===== config.mk =====
export PLATFORM = ihp-sg13g2
export DESIGN_NAME = corefifo_gray_conv_pipe
export DESIGN_NICKNAME = d
export VERILOG_FILES = /design/src/rtl/corefifo_gray_conv_pipe.sv
export SDC_FILE = /design/constraint.sdc
export NUM_CORES = 1
export LEC_CHECK = 0
export ABC_CLOCK_PERIOD_IN_PS = 3100
export BUFFER_PORTS_ARGS = -buffer_cell sg13g2_buf_2
export CAP_MARGIN = 5
export CORE_AREA = 18 18 81 84
export CTS_BUF_LIST = sg13g2_buf_4 sg13g2_buf_8
export CTS_CLUSTER_SIZE = 7
export DETAILED_ROUTE_END_ITERATION = 8
export DIE_AREA = 0 0 99 102
export GPL_TIMING_DRIVEN = 1
export HOLD_SLACK_MARGIN = 0.05
export PLACE_DENSITY = 0.67
export SLEW_MARGIN = 20
export SYNTH_ARGS = -nofsm -noshare
export SYNTH_HDL_FRONTEND = slang
export SYNTH_SLANG_ARGS = --single-unit

===== constraint.sdc =====
create_clock -name clk -period 3.1 [get_ports clk]
set_clock_uncertainty 0.05 [all_clocks]
set_input_delay 0.62 -clock clk [delete_from_list [all_inputs] [get_ports clk]]
set_output_delay 0.62 -clock clk [all_outputs]
set_load 0.01 [all_outputs]

===== src/rtl/corefifo_gray_conv_pipe.sv =====
// Pipelined Gray<->binary converter for COREFIFO pointers, with a valid/ready handshake.
// In Gray-to-binary mode, a step checker flags successive Gray codes that differ in more than one bit.
module corefifo_gray_conv_pipe #(
    parameter int ADDRWIDTH = 3,
    parameter int STAGES    = 2,
    parameter int CHK_EN    = 1
) (
    input  logic                 clk,
    input  logic                 reset,
    input  logic                 in_valid,
    output logic                 in_ready,
    input  logic                 in_mode,
    input  logic [ADDRWIDTH:0]   in_data,
    output logic                 out_valid,
    input  logic                 out_ready,
    output logic [ADDRWIDTH:0]   out_data,
    output logic                 out_mode,
    output logic                 out_step_err
);
    localparam int W = ADDRWIDTH + 1;

    if (STAGES < 1 || STAGES > W) begin : g_bad_stages
        $error("corefifo_gray_conv_pipe: STAGES must be in 1..ADDRWIDTH+1");
    end

    // Bit i of the Gray-to-binary chain is resolved in this stage; the chain is spread evenly.
    function automatic int chunk_of(input int i);
        int den;
        den = (W > 1) ? (W - 1) : 1;
        return ((W - 2 - i) * STAGES) / den;
    endfunction

    // Bits above the stage's chunk are already binary, so each bit resolves in place.
    function automatic logic [W-1:0] resolve(input logic [W-1:0] d, input int k);
        logic [W-1:0] r;
        r = d;
        for (int i = W - 2; i >= 0; i--) begin
            if (chunk_of(i) == k) r[i] = r[i+1] ^ r[i];
        end
        return r;
    endfunction

    logic [W-1:0]      st_data [STAGES];
    logic [W-1:0]      nx_data [STAGES];
    logic [STAGES-1:0] st_valid;
    logic [STAGES-1:0] st_mode;
    logic [STAGES-1:0] st_err;
    logic [STAGES-1:0] ld;
    logic              step_err;

    always_comb begin
        ld[STAGES-1] = !st_valid[STAGES-1] || out_ready;
        for (int k = STAGES - 2; k >= 0; k--) begin
            ld[k] = !st_valid[k] || ld[k+1];
        end
    end

    always_comb begin
        nx_data[0] = in_mode ? (in_data ^ (in_data >> 1)) : resolve(in_data, 0);
        for (int k = 1; k < STAGES; k++) begin
            nx_data[k] = st_mode[k-1] ? st_data[k-1] : resolve(st_data[k-1], k);
        end
    end

    always_ff @(posedge clk) begin
        if (reset) begin
            st_valid <= '0;
            st_mode  <= '0;
            st_err   <= '0;
            for (int k = 0; k < STAGES; k++) st_data[k] <= '0;
        end else begin
            if (ld[0]) begin
                st_valid[0] <= in_valid;
                st_data[0]  <= nx_data[0];
                st_mode[0]  <= in_mode;
                st_err[0]   <= step_err;
            end
            for (int k = 1; k < STAGES; k++) begin
                if (ld[k]) begin
                    st_valid[k] <= st_valid[k-1];
                    st_data[k]  <= nx_data[k];
                    st_mode[k]  <= st_mode[k-1];
                    st_err[k]   <= st_err[k-1];
                end
            end
        end
    end

    if (CHK_EN != 0) begin : g_chk
        logic [W-1:0] ref_gray;
        logic         ref_ok;

        assign step_err = !in_mode && ref_ok && ($countones(in_data ^ ref_gray) > 1);

        // Binary-mode traffic leaves the reference untouched.
        always_ff @(posedge clk) begin
            if (reset) begin
                ref_gray <= '0;
                ref_ok   <= 1'b0;
            end else if (in_valid && in_ready && !in_mode) begin
                ref_gray <= in_data;
                ref_ok   <= 1'b1;
            end
        end
    end else begin : g_no_chk
        assign step_err = 1'b0;
    end

    assign in_ready     = ld[0];
    assign out_valid    = st_valid[STAGES-1];
    assign out_data     = st_data[STAGES-1];
    assign out_mode     = st_mode[STAGES-1];
    assign out_step_err = st_err[STAGES-1];
endmodule

# [Word level (Yosys, flattened, before mapping)]
# Memories as Yosys holds them, arrays and structs flattened.
# Index checks and enable logic that the tools add are counted.
# Widths: inputs -> output; s select.
[totals] reg_bits=11 latchBits=0 mem_bits_rw=8 romBits=0 input_bits=9 out_inout_bits=8 elab_cells=41 memories=1
[op_classes] addsub=3 mul=0 div=0 n_lt_le_gt_ge=1 n_eq_ne=0 shift=0 muxes=12 bitwise=7 reduce_logical=9
[mem_list] name="st_data" depth=2 width=4 read_ports=2 rd_clocked_by_memory_dff=0 wr=2 line_no="43" source="logic [W-1:0] st_data [STAGES];"
[ops] operator="$mux 4" n=3
[ops] operator="$mux 1" n=9
[ops] operator="$add 1x1->2" n=2
[ops] operator="$logic_and 1x1->1" n=4
[ops] operator="$xor 4x3->4" n=1
[ops] operator="$xor 4x4->4" n=1
[ops] operator="$add 2x2->3" n=1
[ops] operator="$gt 3x1->1 const B" n=1
[ops] operator="$logic_not 1->1" n=3
[ops] operator="$xor 1x1->1" n=3
[ops] operator="$logic_or 1x1->1" n=2
[ops] operator="$or 1x1->1" n=2

# [Logic depth before layout (Yosys ltp)]
# Gate-level depths: netlist of run 1.
[logic_depth] depth_word=7 mapped_depth=7 depth_no_buf=6

# [Worst setup path before layout of run 1]
# OpenSTA, ideal clock, no wires.
[synth_timing] kind="input-to-output" start="input port out_ready" end="output port in_ready" arrival_ns=0.975 required_ns=2.430 slack_ns=1.455 cell_stages=3 n_path_buf=0 cell_sequence="nand2b_2 nor2_2 inv_4"
[synth_via] elab_chain_len=2
[synth_lines] item="start: declaration" line_no="15" source="input logic out_ready,"
[synth_lines] item="$logic_or 1x1->1" line_no="52" source="ld[STAGES-1] = !st_valid[STAGES-1] || out_ready;"
[synth_lines] item="$logic_or 1x1->1" line_no="54" source="ld[k] = !st_valid[k] || ld[k+1];"
[synth_lines] item="end: declaration" line_no="11" source="output logic in_ready,"
# No other way between the ends.

# [Worst setup path after layout of run 1]
# Ends and elaborated chain as after synthesis.

==> report_table.html, run 1 <==
<table>
<tr><th>Metric</th><th>Value</th></tr>
<tr><th colspan="2">Timing</th></tr>
<tr><td>Final-report max-slew violation count</td><td>0</td></tr>
<tr><td>Sum of negative setup slack</td><td>0 ps</td></tr>
<tr><td>Worst rel slew slack</td><td>0.8898</td></tr>
<tr><td>Fmax achieved</td><td>0.5494 GHz</td></tr>
<tr><td>Slew @ Worst Pin</td><td>276.3 ps</td></tr>
<tr><td>RSZ-0062 raised after global routing</td><td>false</td></tr>
<tr><td>Final hold viol count</td><td>0</td></tr>
<tr><td>Number of max-fanout violations in the final report</td><td>0</td></tr>
<tr><td>Minimum clock period</td><td>1820 ps</td></tr>
<tr><td>Final-report setup violation count</td><td>0</td></tr>
<tr><td>Post-route fraction of the period consumed by the critical path</td><td>0.5872</td></tr>
<tr><th colspan="2">Logic synthesis</th></tr>
<tr><td>Number of instances in the synthesized netlist</td><td>100</td></tr>
<tr><td>Count of unique library cells instantiated by Yosys</td><td>20</td></tr>
<tr><td>Synthesized area per cell</td><td>17.04 µm²</td></tr>
<tr><td>Sequential area share after synthesis</td><td>0.5463</td></tr>
<tr><td>Post-Synthesis Cell Area</td><td>1704 µm²</td></tr>
<tr><td>Count of state elements after synthesis</td><td>19</td></tr>
<tr><td>Total of warnings raised by yosys</td><td>1</td></tr>
<tr><th colspan="2">Clock tree</th></tr>
<tr><td>Number of buffers created by CTS</td><td>5</td></tr>
<tr><td>CTS tree</td><td>built</td></tr>
<tr><td>Clk buf depth</td><td>2</td></tr>
<tr><td>Root buffer selected by CTS</td><td>sg13g2_buf_4</td></tr>
<tr><td># resized after CTS</td><td>0</td></tr>
<tr><td>Number of sinks driven by the clock tree</td><td>19</td></tr>
<tr><td>Reg clk slew, reported paths</td><td>40 ps</td></tr>
<tr><td>Latest clock arrival within the worst-skew pair</td><td>190 ps</td></tr>
<tr><td>H-tree lvl count</td><td>2</td></tr>
<tr><td>Post-CTS Setup Inserts</td><td>0</td></tr>
<tr><td>Hold bufs inserted after CTS</td><td>0</td></tr>
<tr><th colspan="2">Floorplan</th></tr>
<tr><td>Core Box Area</td><td>4010 µm²</td></tr>
<tr><td>Ports placed on the boundary</td><td>17</td></tr>
<tr><td>Die height</td><td>102 µm</td></tr>
<tr><td>Taps Inserted</td><td>0</td></tr>
<tr><td>Row cnt</td><td>17</td></tr>
<tr><td>Die outline area</td><td>10100 µm²</td></tr>
<tr><td>Initial core utilization</td><td>0.4249</td></tr>
<tr><td>Die width</td><td>99 µm</td></tr>
<tr><th colspan="2">Critical path</th></tr>
<tr><td>Cell type group with the largest total delay on the critical path</td><td>simple AND/OR/NAND/NOR gates</td></tr>
<tr><td>Req. time, crit path</td><td>2430 ps</td></tr>
<tr><td>Path depth of the worst reg2reg path</td><td>7</td></tr>
<tr><td>Critical R2R Launch</td><td>st_valid[1]</td></tr>
<tr><td>Maximum net fanout on the critical path</td><td>8</td></tr>
<tr><td>Max incr delay on CP</td><td>180 ps</td></tr>
<tr><td>Worst setup EP type</td><td>primary output</td></tr>
<tr><td>Reg2reg end</td><td>g_chk.ref_gray[0]</td></tr>
<tr><td>Critical path cell sequence</td><td>buf_2, nand2b_2, nor2_2, inv_4, buf_2</td></tr>
<tr><td>Arrival time of data at the critical path endpoint</td><td>1150 ps</td></tr>
<tr><td>Most frequent cell on the critical path</td><td>sg13g2_buf_2</td></tr>
<tr><td>Minimum setup slack among reg-to-reg paths</td><td>1810 ps</td></tr>
<tr><td>Buffer and inverter count on the worst path</td><td>3</td></tr>
<tr><td>Slowest stage cell, crit path</td><td>sg13g2_nor2_2</td></tr>
<tr><td>Startpoint types</td><td>input port</td></tr>
<tr><td>Crit Path Category</td><td>input port to primary output</td></tr>
<tr><th colspan="2">Placed design</th></tr>
<tr><td>Total of buffers placed on input and output ports</td><td>16</td></tr>
<tr><td>GPL Wtd Cong</td><td>0.4705</td></tr>
<tr><td>Detail Placement HPWL</td><td>1899 µm</td></tr>
<tr><th colspan="2">Route</th></tr>
<tr><td>Post-detailed-route via-to-cell ratio</td><td>4.978</td></tr>
<tr><td>Vias after detailed routing</td><td>677</td></tr>
<tr><td>WL per Instance</td><td>17.90 µm</td></tr>
<tr><td>Number of nets with antenna violations after detailed routing</td><td>0</td></tr>
<tr><td>Final wirelength</td><td>2434 µm</td></tr>
<tr><td>Number of iterations in the first detailed-routing pass</td><td>4</td></tr>
<tr><td>Initial DRC Count</td><td>63</td></tr>
<tr><td>Drc violations</td><td>0</td></tr>
<tr><th colspan="2">Global routing</th></tr>
<tr><td>Largest net degree at the start of global routing</td><td>9</td></tr>
<tr><td>First-pass GRT wire length</td><td>4276 µm</td></tr>
<tr><td>Via count of the first global-routing pass</td><td>740</td></tr>
<tr><td>Leftover overflow at the end of global routing</td><td>0</td></tr>
<tr><td>Antenna violations before repair</td><td>0</td></tr>
<tr><td>Gr usage total</td><td>0.04047</td></tr>
<tr><th colspan="2">Hold path</th></tr>
<tr><td>Startpoint of the tightest hold check path</td><td>st_data[0][6]</td></tr>
<tr><td>Worst hold stages</td><td>2</td></tr>
<tr><td>Path type of the worst min-delay path</td><td>register to register</td></tr>
<tr><td>Hold Crit Endpoint</td><td>st_data[0][6]</td></tr>
<tr><th colspan="2">Final layout</th></tr>
<tr><td>Final net count</td><td>146</td></tr>
<tr><td>Total inserted antenna cells</td><td>0</td></tr>
<tr><td>Final Core Density</td><td>0.5041</td></tr>
<tr><td>Synth-to-Final Area Change</td><td>18.64%</td></tr>
<tr><td>Share of cells above drive strength 1</td><td>0.1765</td></tr>
<tr><th colspan="2">Pwr</th></tr>
<tr><td>Worst IR drop on VDD</td><td>0.001470 V</td></tr>
<tr><td>Reported leakage power</td><td>131.6 nW</td></tr>
<tr><td>Power per Cell Area</td><td>251.0 nW/µm²</td></tr>
<tr><th colspan="2">Job</th></tr>
<tr><td>Number of maximum-capacitance constraint violations</td><td>0</td></tr>
<tr><th colspan="2">Run status</th></tr>
<tr><td>Result of the run</td><td>completed</td></tr>
</table>
## logic make-up (layout without fill, tap and decap cells)
group | Yosys count | after routing | synth area share
multiplexers | 4 | 4 | 0.04260
other | 1 | 19 | 0.004260
XOR/XNOR | 9 | 9 | 0.07668
AND/OR/NAND/NOR | 44 | 44 | 0.2130
AO/OA/AOI/OAI | 12 | 12 | 0.06709
buffers and inverters | 11 | 29 | 0.05005
flip-flops | 19 | 19 | 0.5463
## worst max-delay path by stage
stage	start	end	slack (ps)	cells past startpoint
after floorplan	out_ready	in_ready	1460	3
after global placement	out_ready	in_ready	1300	5
after detailed placement	out_ready	in_ready	1270	5
after CTS	out_ready	in_ready	1270	5
after global routing	out_ready	in_ready	1210	5
final	out_ready	in_ready	1280	5
## state kept, by name (all words and copies together) (netlist names)
name,flops
st_data,8
g_chk.ref_gray,4
st_err,2
st_mode,2
st_valid,2
g_chk.ref_ok,1
## cell usage in the layout (no fill, tap or decap)
master / n
sg13g2_nand2_1: 19
sg13g2_dfrbpq_1: 19
sg13g2_tiehi: 19
sg13g2_buf_2: 16
sg13g2_a21oi_1: 11
sg13g2_nor2_1: 9
sg13g2_nor2b_1: 6
sg13g2_xor2_1: 5
sg13g2_buf_4: 5
sg13g2_inv_1: 4
sg13g2_xnor2_1: 4
sg13g2_mux2_1: 4
sg13g2_nor3_1: 3
sg13g2_buf_1: 3
sg13g2_nand3b_1: 2
sg13g2_nand2b_1: 2
sg13g2_nand2b_2: 1
sg13g2_nor2_2: 1
sg13g2_inv_4: 1
sg13g2_nand3_1: 1
sg13g2_a221oi_1: 1
## report_power, final
part | switching (mW) | internal, mW | total (mW)
clock network | 0.0530 | 0.0601 | 0.113
logic | 0.0212 | 0.0201 | 0.0413
registers | 0.00492 | 0.348 | 0.353
total | 0.0791 | 0.428 | 0.507
## layer usage
metal | wire length [µm] | track usage | share of wire
Metal5 | 0 | 0 | 0
Metal4 | 56 | 0 | 0.023
Metal3 | 1129 | 0.06243 | 0.46
Metal2 | 1248 | 0.1034 | 0.51
## cells in the mapped netlist
cell | count | area, µm²
sg13g2_nand3b_1 | 2 | 25.40
sg13g2_buf_4 | 1 | 14.52
sg13g2_buf_1 | 6 | 43.55
sg13g2_mux2_1 | 4 | 72.58
sg13g2_xor2_1 | 5 | 72.58
sg13g2_nand2_1 | 19 | 137.9
sg13g2_nand3_1 | 1 | 9.072
sg13g2_nor2_1 | 9 | 65.32
sg13g2_a21oi_1 | 11 | 99.79
sg13g2_nor2_2 | 1 | 10.89
sg13g2_inv_4 | 1 | 10.89
sg13g2_tiehi | 1 | 7.258
sg13g2_inv_1 | 3 | 16.33
sg13g2_nor2b_1 | 6 | 54.43
sg13g2_nor3_1 | 3 | 27.22
sg13g2_a221oi_1 | 1 | 14.52
sg13g2_nand2b_1 | 2 | 18.14
sg13g2_dfrbpq_1 | 19 | 930.8
sg13g2_nand2b_2 | 1 | 14.52
sg13g2_xnor2_1 | 4 | 58.06
## stage by stage
step	instance area (µm²)	setup WS [ps]	power [mW]	hold WS [ps]	std cells
after CTS	2021	1267	0.5116	246.9	136
after floorplan	1834	1455	0.3850	220.1	118
final	2021	1280	0.5074	242.8	136
after global routing	2021	1211	0.5302	263.7	136
after global placement	1943	1295	0.3977	235.1	130
after detailed placement	1943	1269	0.3978	235.3	130
## tightest hold or removal path, delay by kind of cell (launching register included)
kind | cells | cell delay (ps)
flops | 1 | 180
compound gates | 1 | 50
simple gates | 1 | 30
## layout make-up
| type | count | area [µm²] |
|---|---|---|
| Fill cell | 243 | 1989 |
| Sequential cell | 19 | 930.8 |
| Multi-Input combinational cell | 69 | 680.4 |
| Timing Repair Buffer | 19 | 166.9 |
| Tie cell | 19 | 137.9 |
| Clock buffer | 5 | 72.58 |
| Inverter | 4 | 27.22 |
| Clock inverter | 1 | 5.443 |
(Power assumes the default switching activity.)
==> run 2: changes to the inputs <==
Settings changed: ABC_AREA set to 1, ABC_CLOCK_PERIOD_IN_PS 3100 to 1600, PLACE_DENSITY 0.67 to 0.7.
Clock period 3.1 ns to 1.6 ns, I/O delays scaled along.
==> run 2 against run 1 <==
Net effect: non-clock buffer count down 2; core utilization up 0.68 points; routed wire length up 3.0%; via count up 3.5%; cell area up 1.3%; clock power up 88%; critical path depth down 2; flip-flop and latch count unchanged; clock-buffer cell count unchanged; first-iteration DRC count down 14%; sequential share of layout area down 0.61 points; total power up 92%; largest cell class unchanged.
==> report_table.html, run 2 <==
<table>
<tr><th>Metric</th><th>Value</th></tr>
<tr><th colspan="2">Final layout</th></tr>
<tr><td>Most common cell after layout, fill and taps aside</td><td>sg13g2_nand2_1</td></tr>
<tr><td>Total inserted antenna cells</td><td>0</td></tr>
<tr><td>Combined area of the multi-input logic cells</td><td>660.4 µm²</td></tr>
<tr><td>Flip-flop count of the largest register after layout</td><td>8</td></tr>
<tr><td>Register Area</td><td>930.8 µm²</td></tr>
<tr><td>Biggest regs</td><td>st_data (8), g_chk.ref_gray (4)</td></tr>
<tr><td>Final Core Density</td><td>0.5109</td></tr>
<tr><td>Synth-to-Final Area Change</td><td>18.72%</td></tr>
<tr><td>Commonest cells after routing, fill and taps aside</td><td>sg13g2_nand2_1 (27), sg13g2_dfrbpq_1 (19), sg13g2_tiehi (19)</td></tr>
<tr><td>Share of cells above drive strength 1</td><td>0.1933</td></tr>
<tr><td>Fill cells</td><td>242</td></tr>
<tr><td>Final net count</td><td>160</td></tr>
<tr><td>Summed area of non-filler cells in the final layout</td><td>2048 µm²</td></tr>
<tr><td>Most flop-heavy register</td><td>st_data</td></tr>
<tr><th colspan="2">Critical path</th></tr>
<tr><td>Minimum setup slack among reg-to-reg paths</td><td>640 ps</td></tr>
<tr><td>Arrival time of data at the critical path endpoint</td><td>710 ps</td></tr>
<tr><td>Startpoint types</td><td>register</td></tr>
<tr><td>Maximum net fanout on the critical path</td><td>5</td></tr>
<tr><td>Req. time, crit path</td><td>1230 ps</td></tr>
<tr><td>Path depth of the worst reg2reg path</td><td>6</td></tr>
<tr><td>Crit Path Category</td><td>register to primary output</td></tr>
<tr><td>Worst setup EP type</td><td>primary output</td></tr>
<tr><th colspan="2">Floorplan</th></tr>
<tr><td>Core Box Area</td><td>4010 µm²</td></tr>
<tr><td>Die height</td><td>102 µm</td></tr>
<tr><td>Die width</td><td>99 µm</td></tr>
<tr><td>Initial core utilization</td><td>0.4303</td></tr>
<tr><td>Taps Inserted</td><td>0</td></tr>
<tr><td>Die outline area</td><td>10100 µm²</td></tr>
<tr><td>Ports placed on the boundary</td><td>17</td></tr>
<tr><td>Row cnt</td><td>17</td></tr>
<tr><th colspan="2">Logic synthesis</th></tr>
<tr><td>Post-synthesis cell type with the largest combined area</td><td>sg13g2_dfrbpq_1</td></tr>
<tr><td>Number of instances in the synthesized netlist</td><td>114</td></tr>
<tr><td>Most common cell in the netlist</td><td>sg13g2_nand2_1</td></tr>
<tr><td>Count of unique library cells instantiated by Yosys</td><td>17</td></tr>
<tr><td>Prevailing post-synth register cell</td><td>sg13g2_dfrbpq_1</td></tr>
<tr><td>Area share of the largest cell type after synthesis</td><td>0.5394</td></tr>
<tr><td>Count of state elements after synthesis</td><td>19</td></tr>
<tr><td>Fraction of synthesized area in multiplexers</td><td>0</td></tr>
<tr><td>Post-synthesis xor/xnor area fraction</td><td>0.05047</td></tr>
<tr><td>Synth top cells by count</td><td>sg13g2_nand2_1 (27), sg13g2_dfrbpq_1 (19), sg13g2_inv_1 (15), sg13g2_nor2_1 (14), sg13g2_o21ai_1 (10)</td></tr>
<tr><td>Simple logic cell fraction of the synthesized area</td><td>0.2639</td></tr>
<tr><td>Sequential area share after synthesis</td><td>0.5394</td></tr>
<tr><td>Compound-gate portion of the synthesized area</td><td>0.06835</td></tr>
<tr><td>Largest cells by area after synthesis</td><td>sg13g2_dfrbpq_1 (54%), sg13g2_nand2_1 (11%), sg13g2_nor2_1 (5.9%)</td></tr>
<tr><td>Post-Synthesis Cell Area</td><td>1725 µm²</td></tr>
<tr><td>Synthesized area per cell</td><td>15.14 µm²</td></tr>
<tr><td>Total of warnings raised by yosys</td><td>1</td></tr>
<tr><td>Largest family of logic cells by synthesized area</td><td>simple AND/OR/NAND/NOR gates</td></tr>
<tr><th colspan="2">Clock tree</th></tr>
<tr><td>Clk buf depth</td><td>2</td></tr>
<tr><td>H-tree lvl count</td><td>2</td></tr>
<tr><td># resized after CTS</td><td>0</td></tr>
<tr><td>Latest clock arrival within the worst-skew pair</td><td>180 ps</td></tr>
<tr><td>Reg clk slew, reported paths</td><td>40 ps</td></tr>
<tr><td>Hold bufs inserted after CTS</td><td>0</td></tr>
<tr><td>Root buffer selected by CTS</td><td>sg13g2_buf_4</td></tr>
<tr><td>CTS tree</td><td>built</td></tr>
<tr><td>Post-CTS Setup Inserts</td><td>0</td></tr>
<tr><td>Number of sinks driven by the clock tree</td><td>19</td></tr>
<tr><td>Number of buffers created by CTS</td><td>5</td></tr>
<tr><th colspan="2">Global routing</th></tr>
<tr><td>Via count of the first global-routing pass</td><td>764</td></tr>
<tr><td>First-pass GRT wire length</td><td>4197 µm</td></tr>
<tr><td>Gr usage total</td><td>0.03963</td></tr>
<tr><td>Antenna violations before repair</td><td>0</td></tr>
<tr><td>Largest net degree at the start of global routing</td><td>9</td></tr>
<tr><td>Leftover overflow at the end of global routing</td><td>0</td></tr>
<tr><th colspan="2">Job</th></tr>
<tr><td>Number of maximum-capacitance constraint violations</td><td>0</td></tr>
<tr><th colspan="2">Timing</th></tr>
<tr><td>Sum of negative setup slack</td><td>0 ps</td></tr>
<tr><td>RSZ-0062 raised after global routing</td><td>false</td></tr>
<tr><td>Number of max-fanout violations in the final report</td><td>0</td></tr>
<tr><td>Post-route fraction of the period consumed by the critical path</td><td>0.6749</td></tr>
<tr><td>Minimum clock period</td><td>1080 ps</td></tr>
<tr><td>Fmax achieved</td><td>0.9261 GHz</td></tr>
<tr><td>Final-report setup violation count</td><td>0</td></tr>
<tr><td>Final-report max-slew violation count</td><td>0</td></tr>
<tr><td>Slew @ Worst Pin</td><td>252.2 ps</td></tr>
<tr><td>Final hold viol count</td><td>0</td></tr>
<tr><td>Worst rel slew slack</td><td>0.8994</td></tr>
<tr><th colspan="2">Route</th></tr>
<tr><td>Drc violations</td><td>0</td></tr>
<tr><td>Final wirelength</td><td>2508 µm</td></tr>
<tr><td>Number of iterations in the first detailed-routing pass</td><td>4</td></tr>
<tr><td>Initial DRC Count</td><td>54</td></tr>
<tr><td>Vias after detailed routing</td><td>701</td></tr>
<tr><td>Post-detailed-route via-to-cell ratio</td><td>4.673</td></tr>
<tr><td>Number of nets with antenna violations after detailed routing</td><td>0</td></tr>
<tr><td>WL per Instance</td><td>16.72 µm</td></tr>
<tr><th colspan="2">Pwr</th></tr>
<tr><td>Power per Cell Area</td><td>476.5 nW/µm²</td></tr>
<tr><td>Worst IR drop on VDD</td><td>0.008092 V</td></tr>
<tr><td>Reported leakage power</td><td>129.4 nW</td></tr>
<tr><th colspan="2">Placed design</th></tr>
<tr><td>Total of buffers placed on input and output ports</td><td>16</td></tr>
<tr><td>GPL Wtd Cong</td><td>0.4700</td></tr>
<tr><td>Detail Placement HPWL</td><td>2066 µm</td></tr>
<tr><td>Area after detailed placement</td><td>1970 µm²</td></tr>
<tr><th colspan="2">Hold path</th></tr>
<tr><td>Worst hold stages</td><td>2</td></tr>
<tr><td>Path type of the worst min-delay path</td><td>input port to register</td></tr>
<tr><th colspan="2">Run status</th></tr>
<tr><td>Result of the run</td><td>completed</td></tr>
</table>
run 2: cell count changes in the layout (fill, tap and decap cells not counted), sizes merged, moves of 5 or more:
cell / before / now
nor2b: 6 / 1
inv: 5 / 17
a21oi: 11 / 3
o21ai: 0 / 10
nand2: 19 / 28
run 2: logic make-up (layout without fill, tap and decap cells):
kind of cell / after synthesis / count (layout)
buf+inv: 21 / 39
simple gates: 54 / 54
xor+xnor: 6 / 6
other cells: 1 / 19
flops: 19 / 19
compound gates: 13 / 13
run 2: path summary, 6_finish.rpt:
| path | from | end |
|---|---|---|
| worst min-delay path | reset | st_valid[1] |
| worst max-delay path | st_valid[1] | in_ready |
| worst min register to register | st_data[0][4] | st_data[0][4] |
| worst max register to register | st_valid[1] | g_chk.ref_gray[2] |
run 2: stage by stage:
stage               hold WS [ps]  instances  total power, mW  setup WS [ps]
finish                     218.0        150           0.9761          520.2
global placement           229.7        144           0.7676          507.6
CTS                        214.7        150           0.9841          506.8
global route               207.1        150            1.019          443.5
floorplan                  215.4        132           0.7436          671.7
detailed placement         232.0        144           0.7696          474.6
run 2: cell type report:
class                      count  share of cell area
clock inverter                 1            0.002657
timing repair buffer          17             0.07440
multi-input combinational     73              0.3224
sequential                    19              0.4544
tie                           19             0.06732
inverter                      16             0.04340
clock buffer                   5             0.03543
run 2: where the power goes:
part	switching [mW]	internal [mW]	total (mW)
Sequential	0.00999	0.675	0.685
Clock	0.0966	0.116	0.213
Combinational	0.0456	0.0328	0.0785
run 2: routing by layer:
metal | wire length (µm) | global-route usage | vias up
Metal5 | 0 | 0 | -
Metal3 | 1054 | 0.05648 | 0
Metal2 | 1454 | 0.1072 | 281
Metal1 | - | - | 420
Metal4 | 0 | 0 | 0
run 2: worst max-delay path: stages, from the launching register on:
cell	delay [ps]
sg13g2_dfrbpq_1	190
sg13g2_nor2b_2	130
sg13g2_nand2_2	100
sg13g2_buf_2	110
==> run 3: changes to the inputs <==
Settings changed: ABC_AREA 1 to 0, ABC_CLOCK_PERIOD_IN_PS 1600 to 900, PLACE_DENSITY 0.7 to 0.69.
Clock period 1.6 ns to 0.9 ns, I/O delays scaled along.
==> run 3 against run 2 <==
Net effect: the flow now finishes with violations (setup timing); routed wire length rose by 6.0%; final cell count decreased by 0.67%; non-clock buffer count increased by 15; die area stayed put; clock power up 86%; first-iteration DRC count fell by 17%; core utilization is 4.3 points higher; flip-flop and latch count did not move; combinational power is 100% higher; clock-buffer cell count stayed put; cell area rose by 8.4%.
==> report_table.html, run 3 (same netlist as run 1, synthesis figures left out) <==
<table>
<tr><th>Metric</th><th>Value</th></tr>
<tr><th colspan="2">Run status</th></tr>
<tr><td>Failing checks</td><td>setup timing</td></tr>
<tr><td>Result of the run</td><td>finished with violations</td></tr>
<tr><th colspan="2">Global routing</th></tr>
<tr><td>Via count of the first global-routing pass</td><td>794</td></tr>
<tr><td>First-pass GRT wire length</td><td>4586 µm</td></tr>
<tr><td>Most congested layer reported by global routing</td><td>Metal2</td></tr>
<tr><td>Metal3 GRT Util</td><td>0.06912</td></tr>
<tr><td>GR Layer Usage Metal4</td><td>0</td></tr>
<tr><td>Grt Metal2 use</td><td>0.09873</td></tr>
<tr><td>Antenna violations before repair</td><td>0</td></tr>
<tr><td>Leftover overflow at the end of global routing</td><td>0</td></tr>
<tr><td>Largest net degree at the start of global routing</td><td>9</td></tr>
<tr><td>Gr usage total</td><td>0.04130</td></tr>
<tr><th colspan="2">Hold path</th></tr>
<tr><td>Path type of the worst min-delay path</td><td>input port to register</td></tr>
<tr><th colspan="2">Route</th></tr>
<tr><td>Number of nets with antenna violations after detailed routing</td><td>0</td></tr>
<tr><td>WL per Instance</td><td>17.85 µm</td></tr>
<tr><td>Post-detailed-route via-to-cell ratio</td><td>4.859</td></tr>
<tr><td>Vias after detailed routing</td><td>724</td></tr>
<tr><td>Metal4 WL</td><td>0 µm</td></tr>
<tr><td>Total length of routed Metal3 wires</td><td>1191 µm</td></tr>
<tr><td>Total routed wire length on the Metal2 layer</td><td>1468 µm</td></tr>
<tr><td>Initial DRC Count</td><td>45</td></tr>
<tr><td>Number of iterations in the first detailed-routing pass</td><td>2</td></tr>
<tr><td>Drc violations</td><td>0</td></tr>
<tr><td>Final wirelength</td><td>2659 µm</td></tr>
<tr><th colspan="2">Critical path</th></tr>
<tr><td>Crit Path Category</td><td>register to register</td></tr>
<tr><td>Startpoint types</td><td>register</td></tr>
<tr><td>Worst setup EP type</td><td>register</td></tr>
<tr><td>Req. time, crit path</td><td>920 ps</td></tr>
<tr><td>Arrival time of data at the critical path endpoint</td><td>960 ps</td></tr>
<tr><td>Maximum net fanout on the critical path</td><td>5</td></tr>
<tr><th colspan="2">Placed design</th></tr>
<tr><td>Detail Placement HPWL</td><td>2014 µm</td></tr>
<tr><td>Total of buffers placed on input and output ports</td><td>16</td></tr>
<tr><td>Area after detailed placement</td><td>2025 µm²</td></tr>
<tr><td>GPL Wtd Cong</td><td>0.4722</td></tr>
<tr><th colspan="2">Job</th></tr>
<tr><td>Number of maximum-capacitance constraint violations</td><td>0</td></tr>
<tr><th colspan="2">Pwr</th></tr>
<tr><td>Worst IR drop on VDD</td><td>0.004214 V</td></tr>
<tr><td>Net switching fraction of the power</td><td>0.1598</td></tr>
<tr><td>Reported leakage power</td><td>122.2 nW</td></tr>
<tr><td>Internal cell power</td><td>1.489 mW</td></tr>
<tr><td>Clock network power share</td><td>0.224</td></tr>
<tr><td>Power per Cell Area</td><td>798.1 nW/µm²</td></tr>
<tr><td>Switching pwr</td><td>0.2833 mW</td></tr>
<tr><td>Relative contribution of sequential cells to total power</td><td>0.686</td></tr>
<tr><td>Share of power burned in combinational logic</td><td>0.090</td></tr>
<tr><th colspan="2">Final layout</th></tr>
<tr><td>Total inserted antenna cells</td><td>0</td></tr>
<tr><td>Flip-flop count of the largest register after layout</td><td>8</td></tr>
<tr><td>Final Core Density</td><td>0.5538</td></tr>
<tr><td>Share of cells above drive strength 1</td><td>0.2148</td></tr>
<tr><td>Most flop-heavy register</td><td>st_data</td></tr>
<tr><td>Commonest cells after routing, fill and taps aside</td><td>sg13g2_nand2_1 (19), sg13g2_tiehi (19), sg13g2_dfrbpq_1 (18)</td></tr>
<tr><td>Biggest regs</td><td>st_data (8), g_chk.ref_gray (4)</td></tr>
<tr><td>Summed area of non-filler cells in the final layout</td><td>2221 µm²</td></tr>
<tr><td>Final net count</td><td>159</td></tr>
<tr><td>Synth-to-Final Area Change</td><td>30.35%</td></tr>
<tr><th colspan="2">Clock tree</th></tr>
<tr><td>H-tree lvl count</td><td>2</td></tr>
<tr><td>Latest clock arrival within the worst-skew pair</td><td>190 ps</td></tr>
<tr><td>Number of sinks driven by the clock tree</td><td>19</td></tr>
<tr><td>Number of buffers created by CTS</td><td>5</td></tr>
<tr><td>Clk buf depth</td><td>2</td></tr>
<tr><td>Reg clk slew, reported paths</td><td>40 ps</td></tr>
<tr><td>Hold bufs inserted after CTS</td><td>0</td></tr>
<tr><td>Root buffer selected by CTS</td><td>sg13g2_buf_4</td></tr>
<tr><td>CTS tree</td><td>built</td></tr>
<tr><th colspan="2">Timing</th></tr>
<tr><td>Slew @ Worst Pin</td><td>156.5 ps</td></tr>
<tr><td>Final hold viol count</td><td>0</td></tr>
<tr><td>Final-report setup violation count</td><td>5</td></tr>
<tr><td>Worst rel slew slack</td><td>0.9376</td></tr>
<tr><td>Sum of negative setup slack</td><td>-161.8 ps</td></tr>
<tr><td>RSZ-0062 raised after global routing</td><td>true</td></tr>
<tr><td>Number of max-fanout violations in the final report</td><td>0</td></tr>
<tr><td>Minimum clock period</td><td>944.0 ps</td></tr>
<tr><td>Final-report max-slew violation count</td><td>0</td></tr>
<tr><td>Post-route fraction of the period consumed by the critical path</td><td>1.049</td></tr>
<tr><td>Fmax achieved</td><td>1.059 GHz</td></tr>
<tr><td>Hold slack final</td><td>110.5 ps</td></tr>
<tr><td>Setup ws final</td><td>-44.02 ps</td></tr>
<tr><th colspan="2">Floorplan</th></tr>
<tr><td>Die width</td><td>99 µm</td></tr>
<tr><td>Taps Inserted</td><td>0</td></tr>
<tr><td>Initial core utilization</td><td>0.4249</td></tr>
<tr><td>Row cnt</td><td>17</td></tr>
<tr><td>Core Box Area</td><td>4010 µm²</td></tr>
<tr><td>Die height</td><td>102 µm</td></tr>
<tr><td>Ports placed on the boundary</td><td>17</td></tr>
<tr><td>Die outline area</td><td>10100 µm²</td></tr>
</table>
## run 3: cell count changes in the layout (fill, tap and decap cells not counted), sizes merged, moves of 2 or more
| cell | change |
|---|---|
| a21oi | +8 |
| buf | +15 |
| inv | -12 |
| mux2 | +4 |
| nand2 | -9 |
| nand3 | -4 |
| nand3b | +2 |
| nor2 | -4 |
| nor2b | +5 |
| o21ai | -10 |
| xnor2 | +4 |
## run 3: timing repair
| action | CTS | global route |
|---|---|---|
| pin swaps | 2 | 1 |
| gates resized for setup | 4 | 6 |
| setup buffers | 3 | 1 |
| setup endpoints to repair | 5 | 15 |
## run 3: power groups by stage
stage	registers, mW	logic (mW)	clock network, mW
floorplan	1.22	0.102	0
global placement	1.23	0.149	0
detailed placement	1.23	0.151	0
CTS	1.21	0.156	0.411
global route	1.22	0.180	0.447
finish	1.22	0.160	0.397
## run 3: worst max-delay path, stage by stage (launching register included)
cell             delay (ps)
sg13g2_dfrbpq_2         190
sg13g2_nand2b_2          50
sg13g2_nor2_2            90
sg13g2_inv_4             40
sg13g2_nand3b_1          40
sg13g2_buf_4            110
sg13g2_mux2_1           160
sg13g2_nor2b_1           80
## run 3: path summary, 6_finish.rpt
path	from	end	slack (ps)	cells past startpoint
worst max-delay path	st_valid[1]	g_chk.ref_gray[3]	-40	7
worst min register to register	st_data[0][5]	st_data[0][5]	240	2
worst min-delay path	reset	st_data[0][3]	110	2
worst max register to register	st_valid[1]	g_chk.ref_gray[3]	-40	7
## run 3: cell type report
| type | count | area (µm²) |
|---|---|---|
| clock buffer | 5 | 72.58 |
| clock inverter | 1 | 5.443 |
| fill | 228 | 1789 |
| inverter | 4 | 27.22 |
| multi-input combinational | 69 | 691.3 |
| sequential | 19 | 932.6 |
| tie | 19 | 137.9 |
| timing repair buffer | 32 | 353.8 |
## run 3: per-layer routing
layer	vias to the layer above	part of all wire
Metal1	412	-
Metal2	312	0.55
Metal3	0	0.45
Metal4	0	0
Metal5	-	0
## run 3: per-stage QoR
| stage | std cells | total power, mW | worst slack [ps] |
|---|---|---|---|
| CTS | 148 | 1.782 | -48.20 |
| finish | 149 | 1.772 | -44.02 |
| floorplan | 118 | 1.326 | -180.3 |
| global placement | 140 | 1.376 | -129.1 |
| global route | 149 | 1.847 | -93.46 |
| detailed placement | 140 | 1.379 | -151.5 |
